`src/rtl/uart_rx_16x_if.sv`:
```
// Byte-side handshake between uart_rx_16x (master) and the UART register logic (slave).
// With UART_RX_PARITY_EN defined it also carries the parity controls and parity_err.
interface uart_rx_16x_if;
    logic [7:0] rx_data;
    logic       rx_valid;
    logic       rx_ack;
    logic       framing_err;
    logic       overrun;
`ifdef UART_RX_PARITY_EN
    logic       parity_en;
    logic       parity_odd;
    logic       parity_err;

    modport master (
        output rx_data, rx_valid, framing_err, overrun, parity_err,
        input  rx_ack, parity_en, parity_odd
    );
    modport slave (
        input  rx_data, rx_valid, framing_err, overrun, parity_err,
        output rx_ack, parity_en, parity_odd
    );
`else
    modport master (
        output rx_data, rx_valid, framing_err, overrun,
        input  rx_ack
    );
    modport slave (
        input  rx_data, rx_valid, framing_err, overrun,
        output rx_ack
    );
`endif
endinterface

```
`src/rtl/uart_rx_16x.sv`:
```
// 16x-oversampling UART receiver clocked by clk_50m; the 1.8432 MHz reference is sampled as data.
// Optional parity support is compiled in with UART_RX_PARITY_EN.
module uart_rx_16x #(
    parameter int DATA_BITS   = 8,
    parameter int SYNC_STAGES = 2
) (
    input  logic          clk_50m,
    input  logic          rst_n,
    input  logic          clk_1p8432m,
    input  logic [15:0]   divisor,
    input  logic          rxd,
    uart_rx_16x_if.master rx_if
);
    localparam logic [2:0] LAST_BIT    = 3'(DATA_BITS - 1);
    localparam int         ALIGN_SHIFT = 8 - DATA_BITS;

    typedef enum logic [2:0] {
        IDLE, START, DATA, STOP, BRK_WAIT
`ifdef UART_RX_PARITY_EN
        , PARITY
`endif
    } state_e;

    logic [SYNC_STAGES-1:0] ref_sync_q, ref_sync_d;
    logic [SYNC_STAGES-1:0] rxd_sync_q, rxd_sync_d;
    logic                   ref_last_q, ref_last_d;
    logic [15:0]            div_cnt_q, div_cnt_d;
    logic                   ref_en, tick16, rxd_s, sample, load;

    state_e     state_q, state_d;
    logic [3:0] scnt_q, scnt_d;
    logic [2:0] bcnt_q, bcnt_d;
    logic [7:0] shift_q, shift_d, data_aligned;
    logic [7:0] rx_data_q, rx_data_d;
    logic       rx_valid_q, rx_valid_d;
    logic       framing_err_q, framing_err_d;
    logic       overrun_q, overrun_d;
`ifdef UART_RX_PARITY_EN
    logic       par_en_q, par_en_d, par_odd_q, par_odd_d;
    logic       par_bit_q, par_bit_d, parity_err_q, parity_err_d;
`endif

    // NOTE: every signal written in an always_comb gets a default first; a missing branch would otherwise infer a latch.
    always_comb begin
        ref_sync_d = {ref_sync_q[SYNC_STAGES-2:0], clk_1p8432m};
        rxd_sync_d = {rxd_sync_q[SYNC_STAGES-2:0], rxd};
        rxd_s      = rxd_sync_q[SYNC_STAGES-1];
        ref_last_d = ref_sync_q[SYNC_STAGES-1];
        ref_en     = ref_sync_q[SYNC_STAGES-1] & ~ref_last_q;
        div_cnt_d  = div_cnt_q;
        tick16     = 1'b0;
        if (ref_en) begin
            div_cnt_d = (div_cnt_q <= 16'd1) ? divisor : div_cnt_q - 16'd1;
            // A zero divisor must never tick, even while a stale count drains through 1.
            tick16    = (divisor != 16'd0) && ((div_cnt_q == 16'd1) || (divisor == 16'd1));
        end
    end

    // NOTE: sequential state uses <= so every flop sees pre-edge values; = would make results depend on block order.
    always_ff @(posedge clk_50m or negedge rst_n) begin
        if (!rst_n) begin
            ref_sync_q <= '0;
            rxd_sync_q <= '1;
            ref_last_q <= 1'b0;
            div_cnt_q  <= '0;
        end else begin
            ref_sync_q <= ref_sync_d;
            rxd_sync_q <= rxd_sync_d;
            ref_last_q <= ref_last_d;
            div_cnt_q  <= div_cnt_d;
        end
    end

    always_ff @(posedge clk_50m or negedge rst_n) begin
        if (!rst_n) state_q <= IDLE;
        else        state_q <= state_d;
    end

    always_comb begin
        state_d = state_q;
        scnt_d  = scnt_q;
        bcnt_d  = bcnt_q;
        if (tick16) begin
            case (state_q)
                IDLE: if (!rxd_s) begin
                    state_d = START;
                    scnt_d  = '0;
                end
                START: if (scnt_q == 4'd7) begin
                    state_d = rxd_s ? IDLE : DATA;
                    scnt_d  = '0;
                    bcnt_d  = '0;
                end else begin
                    scnt_d = scnt_q + 4'd1;
                end
                DATA: begin
                    scnt_d = scnt_q + 4'd1;
                    if (scnt_q == 4'd15) begin
                        bcnt_d = bcnt_q + 3'd1;
`ifdef UART_RX_PARITY_EN
                        if (bcnt_q == LAST_BIT) state_d = par_en_q ? PARITY : STOP;
`else
                        if (bcnt_q == LAST_BIT) state_d = STOP;
`endif
                    end
                end
`ifdef UART_RX_PARITY_EN
                PARITY: begin
                    scnt_d = scnt_q + 4'd1;
                    if (scnt_q == 4'd15) state_d = STOP;
                end
`endif
                STOP: begin
                    scnt_d = scnt_q + 4'd1;
                    if (scnt_q == 4'd15) state_d = rxd_s ? IDLE : BRK_WAIT;
                end
                BRK_WAIT: if (rxd_s) state_d = IDLE;
                default:  state_d = IDLE;
            endcase
        end
    end

    assign sample = tick16 && (scnt_q == 4'd15);

    always_comb begin
        shift_d       = shift_q;
        rx_data_d     = rx_data_q;
        rx_valid_d    = rx_valid_q;
        framing_err_d = framing_err_q;
        overrun_d     = overrun_q;
        data_aligned  = shift_q >> ALIGN_SHIFT;
        load          = sample && (state_q == STOP);
        if (sample && (state_q == DATA)) shift_d = {rxd_s, shift_q[7:1]};
`ifdef UART_RX_PARITY_EN
        par_en_d     = par_en_q;
        par_odd_d    = par_odd_q;
        par_bit_d    = par_bit_q;
        parity_err_d = parity_err_q;
        if (tick16 && (state_q == START) && (scnt_q == 4'd7) && !rxd_s) begin
            par_en_d  = rx_if.parity_en;
            par_odd_d = rx_if.parity_odd;
        end
        if (sample && (state_q == PARITY)) par_bit_d = rxd_s;
        if (load) parity_err_d = par_en_q && (((^data_aligned) ^ par_bit_q) != par_odd_q);
`endif
        if (load) begin
            rx_data_d     = data_aligned;
            rx_valid_d    = 1'b1;
            framing_err_d = ~rxd_s;
            // A simultaneous ack consumes the old byte, so the overwrite is not an overrun.
            if (!rx_if.rx_ack) overrun_d = overrun_q | rx_valid_q;
        end else if (rx_if.rx_ack && rx_valid_q) begin
            rx_valid_d = 1'b0;
            overrun_d  = 1'b0;
        end
    end

    always_ff @(posedge clk_50m or negedge rst_n) begin
        if (!rst_n) begin
            scnt_q        <= '0;
            bcnt_q        <= '0;
            shift_q       <= '0;
            rx_data_q     <= '0;
            rx_valid_q    <= 1'b0;
            framing_err_q <= 1'b0;
            overrun_q     <= 1'b0;
        end else begin
            scnt_q        <= scnt_d;
            bcnt_q        <= bcnt_d;
            shift_q       <= shift_d;
            rx_data_q     <= rx_data_d;
            rx_valid_q    <= rx_valid_d;
            framing_err_q <= framing_err_d;
            overrun_q     <= overrun_d;
        end
    end

`ifdef UART_RX_PARITY_EN
    always_ff @(posedge clk_50m or negedge rst_n) begin
        if (!rst_n) begin
            par_en_q     <= 1'b0;
            par_odd_q    <= 1'b0;
            par_bit_q    <= 1'b0;
            parity_err_q <= 1'b0;
        end else begin
            par_en_q     <= par_en_d;
            par_odd_q    <= par_odd_d;
            par_bit_q    <= par_bit_d;
            parity_err_q <= parity_err_d;
        end
    end

    assign rx_if.parity_err = parity_err_q;
`endif

    assign rx_if.rx_data     = rx_data_q;
    assign rx_if.rx_valid    = rx_valid_q;
    assign rx_if.framing_err = framing_err_q;
    assign rx_if.overrun     = overrun_q;
endmodule

```
`src/flat_wrapper.sv`:
```
// flat-port wrapper written by rule: the top's interface ports become plain ports
module uart_rx_16x_flat 
#(
    parameter int DATA_BITS   = 8,
    parameter int SYNC_STAGES = 2
)
  (clk_50m, rst_n, clk_1p8432m, divisor, rxd, rx_if_rx_data, rx_if_rx_valid, rx_if_framing_err, rx_if_overrun, rx_if_rx_ack);
  uart_rx_16x_if rx_if_i ();
  input  logic clk_50m;
  input  logic rst_n;
  input  logic clk_1p8432m;
  input  logic [15:0] divisor;
  input  logic rxd;
  output wire logic [$bits(rx_if_i.rx_data)-1:0] rx_if_rx_data;
  output wire logic [$bits(rx_if_i.rx_valid)-1:0] rx_if_rx_valid;
  output wire logic [$bits(rx_if_i.framing_err)-1:0] rx_if_framing_err;
  output wire logic [$bits(rx_if_i.overrun)-1:0] rx_if_overrun;
  input wire logic [$bits(rx_if_i.rx_ack)-1:0] rx_if_rx_ack;
  assign rx_if_rx_data = rx_if_i.rx_data;
  assign rx_if_rx_valid = rx_if_i.rx_valid;
  assign rx_if_framing_err = rx_if_i.framing_err;
  assign rx_if_overrun = rx_if_i.overrun;
  assign rx_if_i.rx_ack = rx_if_rx_ack;
  uart_rx_16x #(.DATA_BITS(DATA_BITS), .SYNC_STAGES(SYNC_STAGES)) u_core (.clk_50m(clk_50m), .rst_n(rst_n), .clk_1p8432m(clk_1p8432m), .divisor(divisor), .rxd(rxd), .rx_if(rx_if_i));
endmodule
```
`config.mk`:
```
export PLATFORM = ihp-sg13g2
export DESIGN_NAME = uart_rx_16x_flat
export DESIGN_NICKNAME = d
export VERILOG_FILES = /design/src/rtl/uart_rx_16x_if.sv /design/src/rtl/uart_rx_16x.sv /design/src/flat_wrapper.sv
export SDC_FILE = /design/constraint.sdc
export NUM_CORES = 1
export LEC_CHECK = 0
export BUFFER_PORTS_ARGS = -buffer_cell sg13g2_buf_4
export CORE_MARGIN = 20
export CORE_UTILIZATION = 58
export DETAILED_ROUTE_END_ITERATION = 16
export GPL_TIMING_DRIVEN = 0
export PLACE_DENSITY = 0.82
export SLEW_MARGIN = 20
export SYNTH_ARGS = -nofsm -noshare
export SYNTH_HDL_FRONTEND = slang
export SYNTH_SLANG_ARGS = --single-unit
```
`constraint.sdc`:
```
create_clock -name clk_50m -period 1.65 [get_ports clk_50m]
set_input_delay 0.0825 -clock clk_50m [delete_from_list [all_inputs] [get_ports clk_50m]]
set_output_delay 0.0825 -clock clk_50m [all_outputs]
set_load 0.1 [all_outputs]
```
## After elaboration in Yosys (flattened, before gate mapping)

Cells that the tools add are included.

| storage, ports and cells | value |
|---|---|
| flip-flop bits (word level) | 50 |
| latch bits | 0 |
| bits in writable memories | 0 |
| ROM bits | 0 |
| output and inout port bits | 11 |
| logic and storage cells | 73 |
| memories kept | 0 |

| operators by class | value |
|---|---|
| $add $sub $neg | 3 |
| multipliers | 0 |
| div/mod/pow operators | 0 |
| $lt $le $gt $ge | 1 |
| eq/ne operators | 16 |
| shift operators | 0 |
| mux-type cells | 21 |
| bitwise operators | 4 |
| reductions and logical operators | 16 |

Operators with widths:

| cell | count |
|---|---|
| == test 16 x 1 -> 1 bit, second input constant | 2 |
| 2-to-1 mux 3 bit | 9 |
| <= comparator 16 x 1 -> 1 bit, second input constant | 1 |
| 2-to-1 mux 16 bit | 1 |
| nonzero test 16 bit | 1 |
| subtractor 16 x 1 -> 16 bit, second input constant | 1 |
| one-hot mux 3 bit (5 select lines) | 1 |
| one-hot mux 4 bit (3 select lines) | 1 |
| != test 2 x 1 -> 1 bit, second input constant | 5 |
| 2-to-1 mux 4 bit | 2 |
| AND reduction 7 bit | 1 |
| == test 3 x 2 -> 1 bit, second input constant | 2 |
| == test 3 bit, second input constant | 2 |
| one-hot mux 3 bit (2 select lines) | 1 |
| logical AND 1 bit | 5 |
| 2-to-1 mux 1 bit | 5 |
| adder 4 x 1 -> 4 bit, second input constant | 1 |
| == test 4 x 3 -> 1 bit, second input constant | 1 |
| == test 4 bit, second input constant | 1 |
| != test 2 bit, second input constant | 2 |
| AND reduction 4 bit | 1 |
| nonzero test 2 bit | 2 |
| adder 3 x 1 -> 3 bit, second input constant | 1 |
| == test 3 x 1 -> 1 bit, second input constant | 1 |
| other kinds (10) | 11 |

## Logic depth before layout (Yosys ltp)

Gate-level depths: netlist of the first run.

| depth | value |
|---|---|
| depth in word-level cells | 8 |
| gate-level depth with buffers | 8 |
| mapped depth without buffers | 6 |

## Least setup slack after synthesis of the first run

Ideal clock, no wire load.

| timing path | value |
|---|---|
| path kind | reg2reg |
| start | register u_core.div_cnt_q[10] |
| end | register u_core.scnt_q[3] |
| arrival | 1.122 ns |
| data required time | 1.531 ns |
| slack | 0.409 ns |
| cell stages (with the launch flop) | 8 |
| buffers on the path | 1 |
| cell sequence | dfrbpq_1 nor4_2 nand4_1 nor3_2 o21ai_1 buf_4 a21o_1 a21o_1 |

| between the ends | value |
|---|---|
| longest elaborated chain between the ends | 5 |

Ends and longest elaborated chain:

| what | line | source |
|---|---|---|
| start: declaration | uart_rx_16x.sv:27 | `logic [15:0] div_cnt_q, div_cnt_d;` |
| start signal: assignment | uart_rx_16x.sv:70 | `div_cnt_q <= div_cnt_d;` |
| == test 16 x 1 -> 1 bit | uart_rx_16x.sv:55 | `tick16 = (divisor != 16'd0) && ((div_cnt_q == 16'd1) \|\| (divisor == 16'd1));` |
| logical OR 1 bit | uart_rx_16x.sv:55 |  |
| logical AND 1 bit | uart_rx_16x.sv:55 |  |
| 2-to-1 mux 1 bit | uart_rx_16x.sv:52 | `if (ref_en) begin` |
| AND reduction 3 bit (no source line) | -- |  |
| end signal: assignment | uart_rx_16x.sv:168 | `scnt_q <= scnt_d;` |
| end: declaration | uart_rx_16x.sv:31 | `logic [3:0] scnt_q, scnt_d;` |

Every way passes these cells.
A chain may end at the register's enable or synchronous reset.

## Worst setup path after layout of the first run

| timing path | value |
|---|---|
| start | register u_core.div_cnt_q[10] |
| end | register u_core.shift_q[5], in the netlist u_core.data_aligned[5] |

| between the ends | value |
|---|---|
| longest elaborated chain between the ends | 6 |

Ends and longest elaborated chain:

| what | line | source |
|---|---|---|
| == test 16 x 1 -> 1 bit | uart_rx_16x.sv:55 |  |
| logical OR 1 bit | uart_rx_16x.sv:55 |  |
| logical AND 1 bit | uart_rx_16x.sv:55 |  |
| 2-to-1 mux 1 bit | uart_rx_16x.sv:52 |  |
| logical AND 1 bit | uart_rx_16x.sv:123 | `assign sample = tick16 && (scnt_q == 4'd15);` |
| logical AND 1 bit | uart_rx_16x.sv:133 | `if (sample && (state_q == DATA)) shift_d = {rxd_s, shift_q[7:1]};` |
| end signal: assignment | uart_rx_16x.sv:170 | `shift_q <= shift_d;` |
| end: declaration | uart_rx_16x.sv:33 | `logic [7:0] shift_q, shift_d, data_aligned;` |

Every way passes these cells.

==> results.sh, run 1 <==
export IMPL_outcome="completed"
export IMPL_tightest_slew_ns=0.366
export IMPL_place_area_sq_um=5250
export IMPL_fp_dieArea_sq_um=16800
export IMPL_ant_nets=0
export IMPL_synth_area_leaders="dfrbpq_1 (53%), o21ai_1 (8.4%), mux2_1 (6.2%)"
export IMPL_antenna_found_initial=0
export IMPL_r2r_slack_ns=0.09
export IMPL_netlist_instances=274
export IMPL_grt_max_degree=9
export IMPL_start_kind="flip-flop"
export IMPL_wl_per_cell_microns=24.4
export IMPL_setup_viol_count_final=0
export IMPL_grt_pass1_vias=2234
export IMPL_cp_end_kind="flip-flop"
export IMPL_finalSetupTns_ns=0
export IMPL_synthesis_nets=295
export IMPL_rr_worst_depth=9
export IMPL_netlist_area_leader_share=0.525
export IMPL_pin_count=32
export IMPL_ys_top_cells_by_count="dfrbpq_1 (50), o21ai_1 (43), a21oi_1 (18), nand2_1 (18)"
export IMPL_drc=0
export IMPL_period_share=0.947
export IMPL_die_y_microns=130
export IMPL_dr_pass1_iters=4
export IMPL_hpwl_mm=6.47
export IMPL_fin_crit_ns=1.56
export IMPL_finalClockSkew_ns=0.00482
export IMPL_slowest_delay_ns=0.23
export IMPL_drt_iter0_drc=171
export IMPL_grt_use_total=0.0695
export IMPL_syn_area_sq_um=4660
export IMPL_worst_path_buf_inv=3
export IMPL_place_ws_ns=0.0229
export IMPL_cts_tree="done"
export IMPL_crit_required_ns=1.77
export IMPL_fin_nets=366
export IMPL_htree_levels=3
export IMPL_gp_congestion=0.502
export IMPL_diodes=0
export IMPL_crit_fanout=8
export IMPL_clockBufferDepth=2
export IMPL_yosysTopAreaCell="dfrbpq_1"
export IMPL_hp_start="divisor[12]"
export IMPL_hold_end="u_core.div_cnt_q[12]$_DFFE_PN0P_"
export IMPL_hold_viol=0
export IMPL_drv_fanout=0
export IMPL_numClockSinks=50
export IMPL_numCtsBuffers=9
export IMPL_yosysSeqAreaShare=0.525
export IMPL_r2r_end="u_core.data_aligned[5]$_DFFE_PN0P_"
export IMPL_max_slew_margin=0.854
export IMPL_grt_pass1_wl_mm=13.4
export IMPL_ys_seq_elements=50
export IMPL_ys_flop_type="dfrbpq_1"
export IMPL_synth_most_common_cell="dfrbpq_1"
export IMPL_taps=0
export IMPL_crit_path_top_delay_cell="dfrbpq_1"
export IMPL_rows=23
export IMPL_powerDensity_nw_per_um2=424
export IMPL_fill_cells=353
export IMPL_drive_gt1_frac=0.166
export IMPL_hp_class="in -> reg"
export IMPL_critical_path_top_delay_family="simple AND/OR/NAND/NOR gates"
export IMPL_die_w_microns=130
export IMPL_timing_fmax_mhz=640
export IMPL_worstSkewPairLatency_ns=0.23
export IMPL_vias=2300
export IMPL_maxCapViolCount=0
export IMPL_cp_cell_sequence="nor4_2 -> buf_2 -> nand3_1 -> nor4_2 -> o21ai_1 -> or2_1 -> buf_4 -> buf_1 -> mux2_1"
export IMPL_clkTransAtPathRegs_ns=0.05
export IMPL_core_sq_um=7760
export IMPL_overflow=0
export IMPL_port_buffers=31
export IMPL_start_util=0.601
export IMPL_viasPerCell=6.59
export IMPL_wirelength_mm=8.52
export IMPL_whs_path_depth=3
export IMPL_leakage_nw=174
export IMPL_seqCellArea_sq_um=2450
export IMPL_area_growth_pct=18.9
export IMPL_crit_arrival_ns=1.68
export IMPL_synth_avg_cell_area_sq_um=17.0
export IMPL_setup_slack_ns=0.0872
export IMPL_crit_type="reg -> reg"
export IMPL_synth_cell_types=30
export IMPL_multi_input_area_sq_um=2040
export IMPL_r2r_start="u_core.div_cnt_q[10]$_DFFE_PN0P_"
export IMPL_crit_top_cell="nor4_2"
export IMPL_final_area_sq_um=5540
export IMPL_drv_slew=0
export IMPL_ir_drop_uv=4770
export IMPL_cts_root_buf="buf_4"
export IMPL_synth_warnings=1
-- how the worst max path moves through the flow --
stage | start | endpoint | slack (ns) | cells past startpoint
4_1_cts | u_core.div_cnt_q[10]$_DFFE_PN0P_ | u_core.rx_if.rx_data[2]$_DFFE_PN0P_ | 0.003 | 7
3_3_place_gp | u_core.div_cnt_q[9]$_DFFE_PN0P_ | u_core.rx_if.rx_data[6]$_DFFE_PN0P_ | 0.21 | 6
6_report | u_core.div_cnt_q[10]$_DFFE_PN0P_ | u_core.data_aligned[5]$_DFFE_PN0P_ | 0.09 | 9
3_5_place_dp | u_core.div_cnt_q[10]$_DFFE_PN0P_ | u_core.rx_if.rx_data[5]$_DFFE_PN0P_ | 0.02 | 7
5_1_grt | u_core.div_cnt_q[10]$_DFFE_PN0P_ | u_core.data_aligned[5]$_DFFE_PN0P_ | -0.008 | 9
2_1_floorplan | u_core.div_cnt_q[10]$_DFFE_PN0P_ | u_core.scnt_q[3]$_DFFE_PN0P_ | 0.41 | 7
-- what timing repair did --
action,4_1_cts,5_1_grt
setup buffers,0,7
setup endpoints to repair,0,32
endpoints found under the hold margin,2,1
resized for setup,0,4
hold buffers,2,1
-- power by group --
group | internal (W) | total, W | switching (W)
clock | 0.000212 | 0.000474 | 0.000262
sequential | 0.00166 | 0.00170 | 0.0000455
combinational | 0.0000745 | 0.000173 | 0.0000988
total | 0.00194 | 0.00235 | 0.000407
-- cells in the final DEF, fill, tap and decap left out, drive strengths merged --
cell / instances
buf: 78
dfrbpq: 50
o21ai: 43
inv: 22
nand2: 18
a21oi: 18
nand3: 16
mux2: 16
nor2: 15
nor3: 12
nor4: 10
nand2b: 9
a22oi: 9
or2: 7
a21o: 4
or3: 3
and3: 3
dlygate4sd3: 3
and2: 3
and4: 2
nand3b: 2
or4: 2
nor2b: 2
nand4: 1
a221oi: 1
-- worst register-to-register path: cells and delay by family (launching register included) --
kind	cells	stage delay, ns
AOI/OAI and AO/OA	1	0.08
and+or+nand+nor	4	0.57
muxes	1	0.18
DFF	1	0.23
buffers and inverters	3	0.38
-- logic make-up (layout without fill, tap and decap cells) --
| kind of cell | after synthesis | after routing | synth area share |
|---|---|---|---|
| AOI/OAI and AO/OA | 75 | 75 | 0.154 |
| buffers and inverters | 28 | 103 | 0.0436 |
| DFF | 50 | 50 | 0.525 |
| muxes | 16 | 16 | 0.0623 |
| and+or+nand+nor | 105 | 105 | 0.215 |
-- through the flow --
step / hold slack [ns] / utilization / instances / power, W
finish: 0.0443 / 0.714 / 349 / 0.00235
CTS: 0.00861 / 0.702 / 341 / 0.00235
global placement: 0.175 / 0.659 / 305 / 0.00187
global route: 0.0228 / 0.714 / 349 / 0.00243
detailed placement: 0.175 / 0.676 / 324 / 0.00189
floorplan: 0.115 / - / 274 / 0.00180
-- registers in the layout, summed over array words and instances (netlist names), 2 cells and up --
register,cells
u_core.div_cnt_q,16
u_core.data_aligned,8
u_core.rx_if.rx_data,8
u_core.scnt_q,4
u_core.bcnt_q,3
u_core.state_q,3
u_core.ref_sync_q,2
u_core.rxd_sync_q,2
-- per-layer routing --
| metal | vias up | track usage | routed length (microns) |
|---|---|---|---|
| Metal5 | - | 0 | 0 |
| Metal4 | 0 | 0 | 498 |
| Metal3 | 99 | 0.105 | 3720 |
| Metal2 | 1037 | 0.184 | 4310 |
| Metal1 | 1164 | - | - |
-- final cells by class --
cell class / instances / area share
sequential: 50 / 0.442
clock buffer: 9 / 0.0236
buffer: 12 / 0.0209
multi-input combinational: 196 / 0.367
timing repair buffer: 60 / 0.125
clock inverter: 6 / 0.00589
inverter: 16 / 0.0157
Note: power is estimated with default switching activity, not from simulation.
==> run 2, diff against run 1 <==
--- a/config.mk
+++ b/config.mk
@@ -5,12 +5,15 @@
 export SDC_FILE = /design/constraint.sdc
 export NUM_CORES = 1
 export LEC_CHECK = 0
+export ABC_CLOCK_PERIOD_IN_PS = 1650
 export BUFFER_PORTS_ARGS = -buffer_cell sg13g2_buf_4
 export CORE_MARGIN = 20
 export CORE_UTILIZATION = 58
+export CTS_BUF_LIST = sg13g2_buf_16
 export DETAILED_ROUTE_END_ITERATION = 16
 export GPL_TIMING_DRIVEN = 0
 export PLACE_DENSITY = 0.82
+export REMOVE_ABC_BUFFERS = 1
 export SLEW_MARGIN = 20
 export SYNTH_ARGS = -nofsm -noshare
 export SYNTH_HDL_FRONTEND = slang
==> results.sh, run 2 (synthesized netlist as in run 1, its figures left out) <==
export IMPL_outcome="completed"
export IMPL_numClockSinks=50
export IMPL_grt_use_total=0.0708
export IMPL_period_share=0.961
export IMPL_worst_path_buf_inv=2
export IMPL_largest_reg_flops=16
export IMPL_taps=0
export IMPL_grt_pass1_vias=2231
export IMPL_crit_fanout=8
export IMPL_fin_crit_ns=1.59
export IMPL_tightest_slew_ns=0.384
export IMPL_drt_metal2_wl_mm=4.37
export IMPL_cp_end_kind="flip-flop"
export IMPL_gp_congestion=0.511
export IMPL_drc=0
export IMPL_final_cell_mix="dfrbpq_1 (50), o21ai_1 (43), buf_4 (31), buf_1 (28), inv_1 (22)"
export IMPL_start_kind="flip-flop"
export IMPL_crit_top_cell="buf_1"
export IMPL_drv_fanout=0
export IMPL_max_slew_margin=0.847
export IMPL_maxCapViolCount=0
export IMPL_drive_gt1_frac=0.142
export IMPL_powerDensity_nw_per_um2=536
export IMPL_clkTransAtPathRegs_ns=0.02
export IMPL_ir_drop_uv=5310
export IMPL_internal_power_w=0.00254
export IMPL_slowest_delay_ns=0.23
export IMPL_crit_arrival_ns=1.63
export IMPL_antenna_found_initial=0
export IMPL_hold_worst_slack_ns=0.0368
export IMPL_worstSkewPairLatency_ns=0.16
export IMPL_pin_count=32
export IMPL_drt_iter0_drc=150
export IMPL_final_common_cell="dfrbpq_1"
export IMPL_wl_metal4_microns=238
export IMPL_cts_tree="done"
export IMPL_core_sq_um=7760
export IMPL_start_util=0.601
export IMPL_pwr_share_comb=0.056
export IMPL_area_growth_pct=21.7
export IMPL_die_w_microns=130
export IMPL_numCtsBuffers=9
export IMPL_pwr_share_seq=0.564
export IMPL_final_util=0.731
export IMPL_finalSetupTns_ns=0
export IMPL_ant_nets=0
export IMPL_vias=2204
export IMPL_grt_pass1_wl_mm=13.6
export IMPL_htree_levels=3
export IMPL_critical_path_top_delay_family="simple AND/OR/NAND/NOR gates"
export IMPL_fin_nets=355
export IMPL_diodes=0
export IMPL_place_inst=317
export IMPL_crit_required_ns=1.69
export IMPL_largest_register="u_core.div_cnt_q"
export IMPL_rows=23
export IMPL_hpwl_mm=6.41
export IMPL_crit_type="reg -> reg"
export IMPL_die_y_microns=130
export IMPL_timing_fmax_mhz=631
export IMPL_leakage_nw=173
export IMPL_port_buffers=31
export IMPL_clkPwrFrac=0.380
export IMPL_finalClockSkew_ns=0.00270
export IMPL_wirelength_mm=8.43
export IMPL_dr_wl_metal3_mm=3.82
export IMPL_stdcell_count=338
export IMPL_fp_dieArea_sq_um=16800
export IMPL_hp_class="in -> reg"
export IMPL_clockBufferDepth=2
export IMPL_dr_pass1_iters=4
export IMPL_crit_path_top_delay_cell="nor4_2"
export IMPL_swShare=0.165
export IMPL_drv_slew=0
export IMPL_wl_per_cell_microns=24.9
export IMPL_setup_viol_count_final=0
export IMPL_hold_viol=0
export IMPL_grt_max_degree=9
export IMPL_cp_cell_sequence="nor4_2 -> buf_1 -> nand3_1 -> nor4_1 -> o21ai_1 -> or2_1 -> buf_1 -> mux2_1"
export IMPL_switchingPower_w=0.000501
export IMPL_cts_root_buf="buf_16"
export IMPL_overflow=0
export IMPL_viasPerCell=6.52
==> run 2: changes by cell type in the layout (fill, tap and decap cells not counted) <==
cell           previous run  this run
nor3_2                    4         3
dlygate4sd3_1             3         1
buf_16                    0         9
nor4_1                    7         8
nor4_2                    3         2
buf_2                     6         1
buf_1                    29        28
buf_4                    43        31
nor3_1                    8         9
==> run 2: per-stage QoR <==
stage / total power [W] / setup WS [ns] / instance area [sq um]
after floorplan: 0.00180 / 0.0678 / 4550
after global placement: 0.00187 / -0.356 / 5000
after detailed placement: 0.00189 / 0.0794 / 5170
after CTS: 0.00305 / 0.0789 / 5610
after global routing: 0.00313 / -0.0330 / 5670
final: 0.00304 / 0.0644 / 5670
==> run 2: power by group through the flow <==
stage / Clock [W] / Sequential, W / Combinational [W]
after floorplan: 0 / 0.00171 / 0.0000872
after global placement: 0 / 0.00172 / 0.000148
after detailed placement: 0 / 0.00173 / 0.000160
after CTS: 0.00117 / 0.00171 / 0.000163
after global routing: 0.00122 / 0.00172 / 0.000188
final: 0.00116 / 0.00172 / 0.000169
==> run 2: what timing repair did <==
| item | CTS | global route |
|---|---|---|
| hold endpoints to repair | 0 | 1 |
| setup endpoints to repair | 0 | 11 |
| gates resized for setup | 0 | 2 |
| hold buffers | 0 | 1 |
| setup buffers | 0 | 5 |
==> run 2: layout make-up <==
class / count / area [sq um]
Clock buffer: 9 / 408
Clock inverter: 6 / 32.7
Fill cell: 336 / 2090
Inverter: 16 / 87.1
Multi-Input combinational cell: 196 / 2020
Sequential cell: 50 / 2450
Timing Repair Buffer: 61 / 679
==> run 2: worst register-to-register path, stage by stage, from the launching register on <==
cell	delay (ns)
dfrbpq_1	0.20
nor4_2	0.23
buf_1	0.13
nand3_1	0.09
nor4_1	0.16
o21ai_1	0.10
or2_1	0.18
buf_1	0.20
mux2_1	0.18
==> run 2: per-layer routing <==
metal | share of wire | global-route usage
Metal3 | 0.45 | 0.111
Metal5 | 0 | 0
Metal4 | 0.028 | 0.000556
Metal2 | 0.52 | 0.181
==> run 2: final timing paths <==
path	depth (start not counted)	slack, ns	start	to
max	8	0.06	u_core.div_cnt_q[12]$_DFFE_PN0P_	u_core.data_aligned[6]$_DFFE_PN0P_
min	2	0.04	rxd	u_core.rxd_sync_q[0]$_DFF_PN1_
max reg2reg	8	0.06	u_core.div_cnt_q[12]$_DFFE_PN0P_	u_core.data_aligned[6]$_DFFE_PN0P_
min reg2reg	0	0.19	u_core.rxd_sync_q[0]$_DFF_PN1_	u_core.rxd_sync_q[1]$_DFF_PN1_
max in group asynchronous	4	0.91	rst_n	u_core.state_q[1]$_DFFE_PN0P_
min in group asynchronous	2	0.24	rst_n	u_core.rx_if.rx_data[6]$_DFFE_PN0P_
==> run 3, diff against run 2 <==
--- a/config.mk
+++ b/config.mk
@@ -8,11 +8,11 @@
 export ABC_CLOCK_PERIOD_IN_PS = 1650
 export BUFFER_PORTS_ARGS = -buffer_cell sg13g2_buf_4
 export CORE_MARGIN = 20
-export CORE_UTILIZATION = 58
+export CORE_UTILIZATION = 50
 export CTS_BUF_LIST = sg13g2_buf_16
 export DETAILED_ROUTE_END_ITERATION = 16
 export GPL_TIMING_DRIVEN = 0
-export PLACE_DENSITY = 0.82
+export PLACE_DENSITY = 0.72
 export REMOVE_ABC_BUFFERS = 1
 export SLEW_MARGIN = 20
 export SYNTH_ARGS = -nofsm -noshare
==> results.sh, run 3 (synthesized netlist as in run 1, its figures left out) <==
export IMPL_outcome="completed"
export IMPL_max_slew_margin=0.856
export IMPL_antenna_found_initial=0
export IMPL_crit_type="reg -> reg"
export IMPL_start_kind="flip-flop"
export IMPL_finalClockSkew_ns=0.00380
export IMPL_timing_fmax_mhz=658
export IMPL_fin_nets=350
export IMPL_startpoint="u_core.div_cnt_q[13]$_DFFE_PN0P_"
export IMPL_drv_fanout=0
export IMPL_grt_metal3_usage=0.103
export IMPL_powerDensity_nw_per_um2=540
export IMPL_grt_pass1_vias=2188
export IMPL_tightest_slew_ns=0.361
export IMPL_drv_slew=0
export IMPL_core_sq_um=8710
export IMPL_worstSkewPairLatency_ns=0.16
export IMPL_pwr_share_comb=0.054
export IMPL_final_util=0.647
export IMPL_numCtsBuffers=9
export IMPL_cts_root_buf="buf_16"
export IMPL_seqCellArea_sq_um=2450
export IMPL_dr_pass1_iters=4
export IMPL_overflow=0
export IMPL_fin_crit_ns=1.52
export IMPL_drc=0
export IMPL_hold_viol=0
export IMPL_final_cell_mix="dfrbpq_1 (50), o21ai_1 (43), buf_4 (31), buf_1 (23), inv_1 (22)"
export IMPL_cts_tree="done"
export IMPL_setup_viol_count_final=0
export IMPL_place_area_sq_um=5160
export IMPL_metal2_usage=0.168
export IMPL_multi_input_area_sq_um=2020
export IMPL_largest_register="u_core.div_cnt_q"
export IMPL_crit_required_ns=1.70
export IMPL_ir_drop_uv=5350
export IMPL_grt_use_total=0.0658
export IMPL_hp_start="rxd"
export IMPL_stdcell_count=333
export IMPL_cp_end_kind="flip-flop"
export IMPL_clkPwrFrac=0.383
export IMPL_hpwl_mm=6.36
export IMPL_gr_usage_metal4=0
export IMPL_diodes=0
export IMPL_leakage_nw=231
export IMPL_fp_dieArea_sq_um=18700
export IMPL_drive_gt1_frac=0.144
export IMPL_rr_worst_depth=7
export IMPL_internal_power_w=0.00254
export IMPL_gp_congestion=0.473
export IMPL_clockBufferDepth=2
export IMPL_rows=24
export IMPL_largest_reg_flops=16
export IMPL_pin_count=32
export IMPL_cp_endpoint="u_core.rx_if.framing_err$_DFFE_PN0P_"
export IMPL_r2r_start="u_core.div_cnt_q[13]$_DFFE_PN0P_"
export IMPL_r2r_end="u_core.rx_if.framing_err$_DFFE_PN0P_"
export IMPL_crit_fanout=8
export IMPL_hp_class="in -> reg"
export IMPL_r2r_slack_ns=0.13
export IMPL_crit_arrival_ns=1.57
export IMPL_port_buffers=31
export IMPL_rsz0062_at_grt="false"
export IMPL_ant_nets=0
export IMPL_switchingPower_w=0.000504
export IMPL_wl_per_cell_microns=24.9
export IMPL_taps=0
export IMPL_fill_cells=432
export IMPL_grt_pass1_wl_mm=13.6
export IMPL_drt_iter0_drc=121
export IMPL_whs_path_depth=2
export IMPL_area_growth_pct=20.9
export IMPL_start_util=0.535
export IMPL_viasPerCell=6.46
export IMPL_clkTransAtPathRegs_ns=0.02
export IMPL_maxCapViolCount=0
export IMPL_place_inst=316
export IMPL_wirelength_mm=8.28
export IMPL_fin_total_pwr_w=0.00305
export IMPL_finalSetupTns_ns=0
export IMPL_die_y_microns=137
export IMPL_swShare=0.165
export IMPL_numClockSinks=50
export IMPL_grt_max_degree=9
export IMPL_htree_levels=3
export IMPL_vias=2150
export IMPL_top_usage_layer="Metal2"
export IMPL_period_share=0.921
export IMPL_final_common_cell="dfrbpq_1"
export IMPL_die_w_microns=137
export IMPL_pwr_share_seq=0.563
export IMPL_final_area_sq_um=5640
## run 3: cell type report
| class | instances | area share |
|---|---|---|
| multi-input cells | 196 | 0.358 |
| flip-flops and latches | 50 | 0.435 |
| repair buffers | 56 | 0.114 |
| clock buffers | 9 | 0.0724 |
| clock inverters | 6 | 0.00579 |
| inverters | 16 | 0.0154 |
## run 3: metal layers
layer | wire length (microns) | up-vias
Metal3 | 3770 | 40
Metal2 | 4390 | 972
Metal5 | 0 | -
Metal4 | 115 | 0
Metal1 | - | 1138
## run 3: what timing repair did
item,4_1_cts,5_1_grt
endpoints found under the hold margin,1,0
resized for setup,0,2
hold buffers,1,0
setup buffers,0,1
endpoints found under the setup margin,0,20
## run 3: through the flow
| step | worst slack [ns] | hold slack [ns] |
|---|---|---|
| 4_1_cts | 0.0523 | 0.0312 |
| 5_1_grt | 0.0186 | 0.0324 |
| 3_3_place_gp | -0.412 | 0.175 |
| 3_5_place_dp | 0.0721 | 0.175 |
| 2_1_floorplan | 0.0678 | 0.115 |
| 6_report | 0.130 | 0.0392 |
## run 3: how the worst min path moves through the flow
stage	endpoint	slack [ns]
global placement	u_core.ref_sync_q[0]$_DFF_PN0_	0.17
global route	u_core.rxd_sync_q[0]$_DFF_PN1_	0.03
detailed placement	u_core.ref_sync_q[0]$_DFF_PN0_	0.18
floorplan	u_core.ref_sync_q[0]$_DFF_PN0_	0.11
finish	u_core.rxd_sync_q[0]$_DFF_PN1_	0.04
CTS	u_core.rxd_sync_q[0]$_DFF_PN1_	0.03
## run 3: critical path, cell delays in order (launching register included)
cell and delay [ns]:
dfrbpq_1 0.20, nor4_2 0.26, nand4_1 0.22, nor3_2 0.18
o21ai_1 0.12, buf_1 0.19, nor2_1 0.13, a21o_1 0.10
## run 3: power groups by stage
stage | sequential [W] | clock, W | combinational, W
finish | 0.00171 | 0.00117 | 0.000165
global route | 0.00172 | 0.00123 | 0.000184
CTS | 0.00171 | 0.00118 | 0.000164
detailed placement | 0.00172 | 0 | 0.000161
global placement | 0.00172 | 0 | 0.000150
floorplan | 0.00171 | 0 | 0.0000872
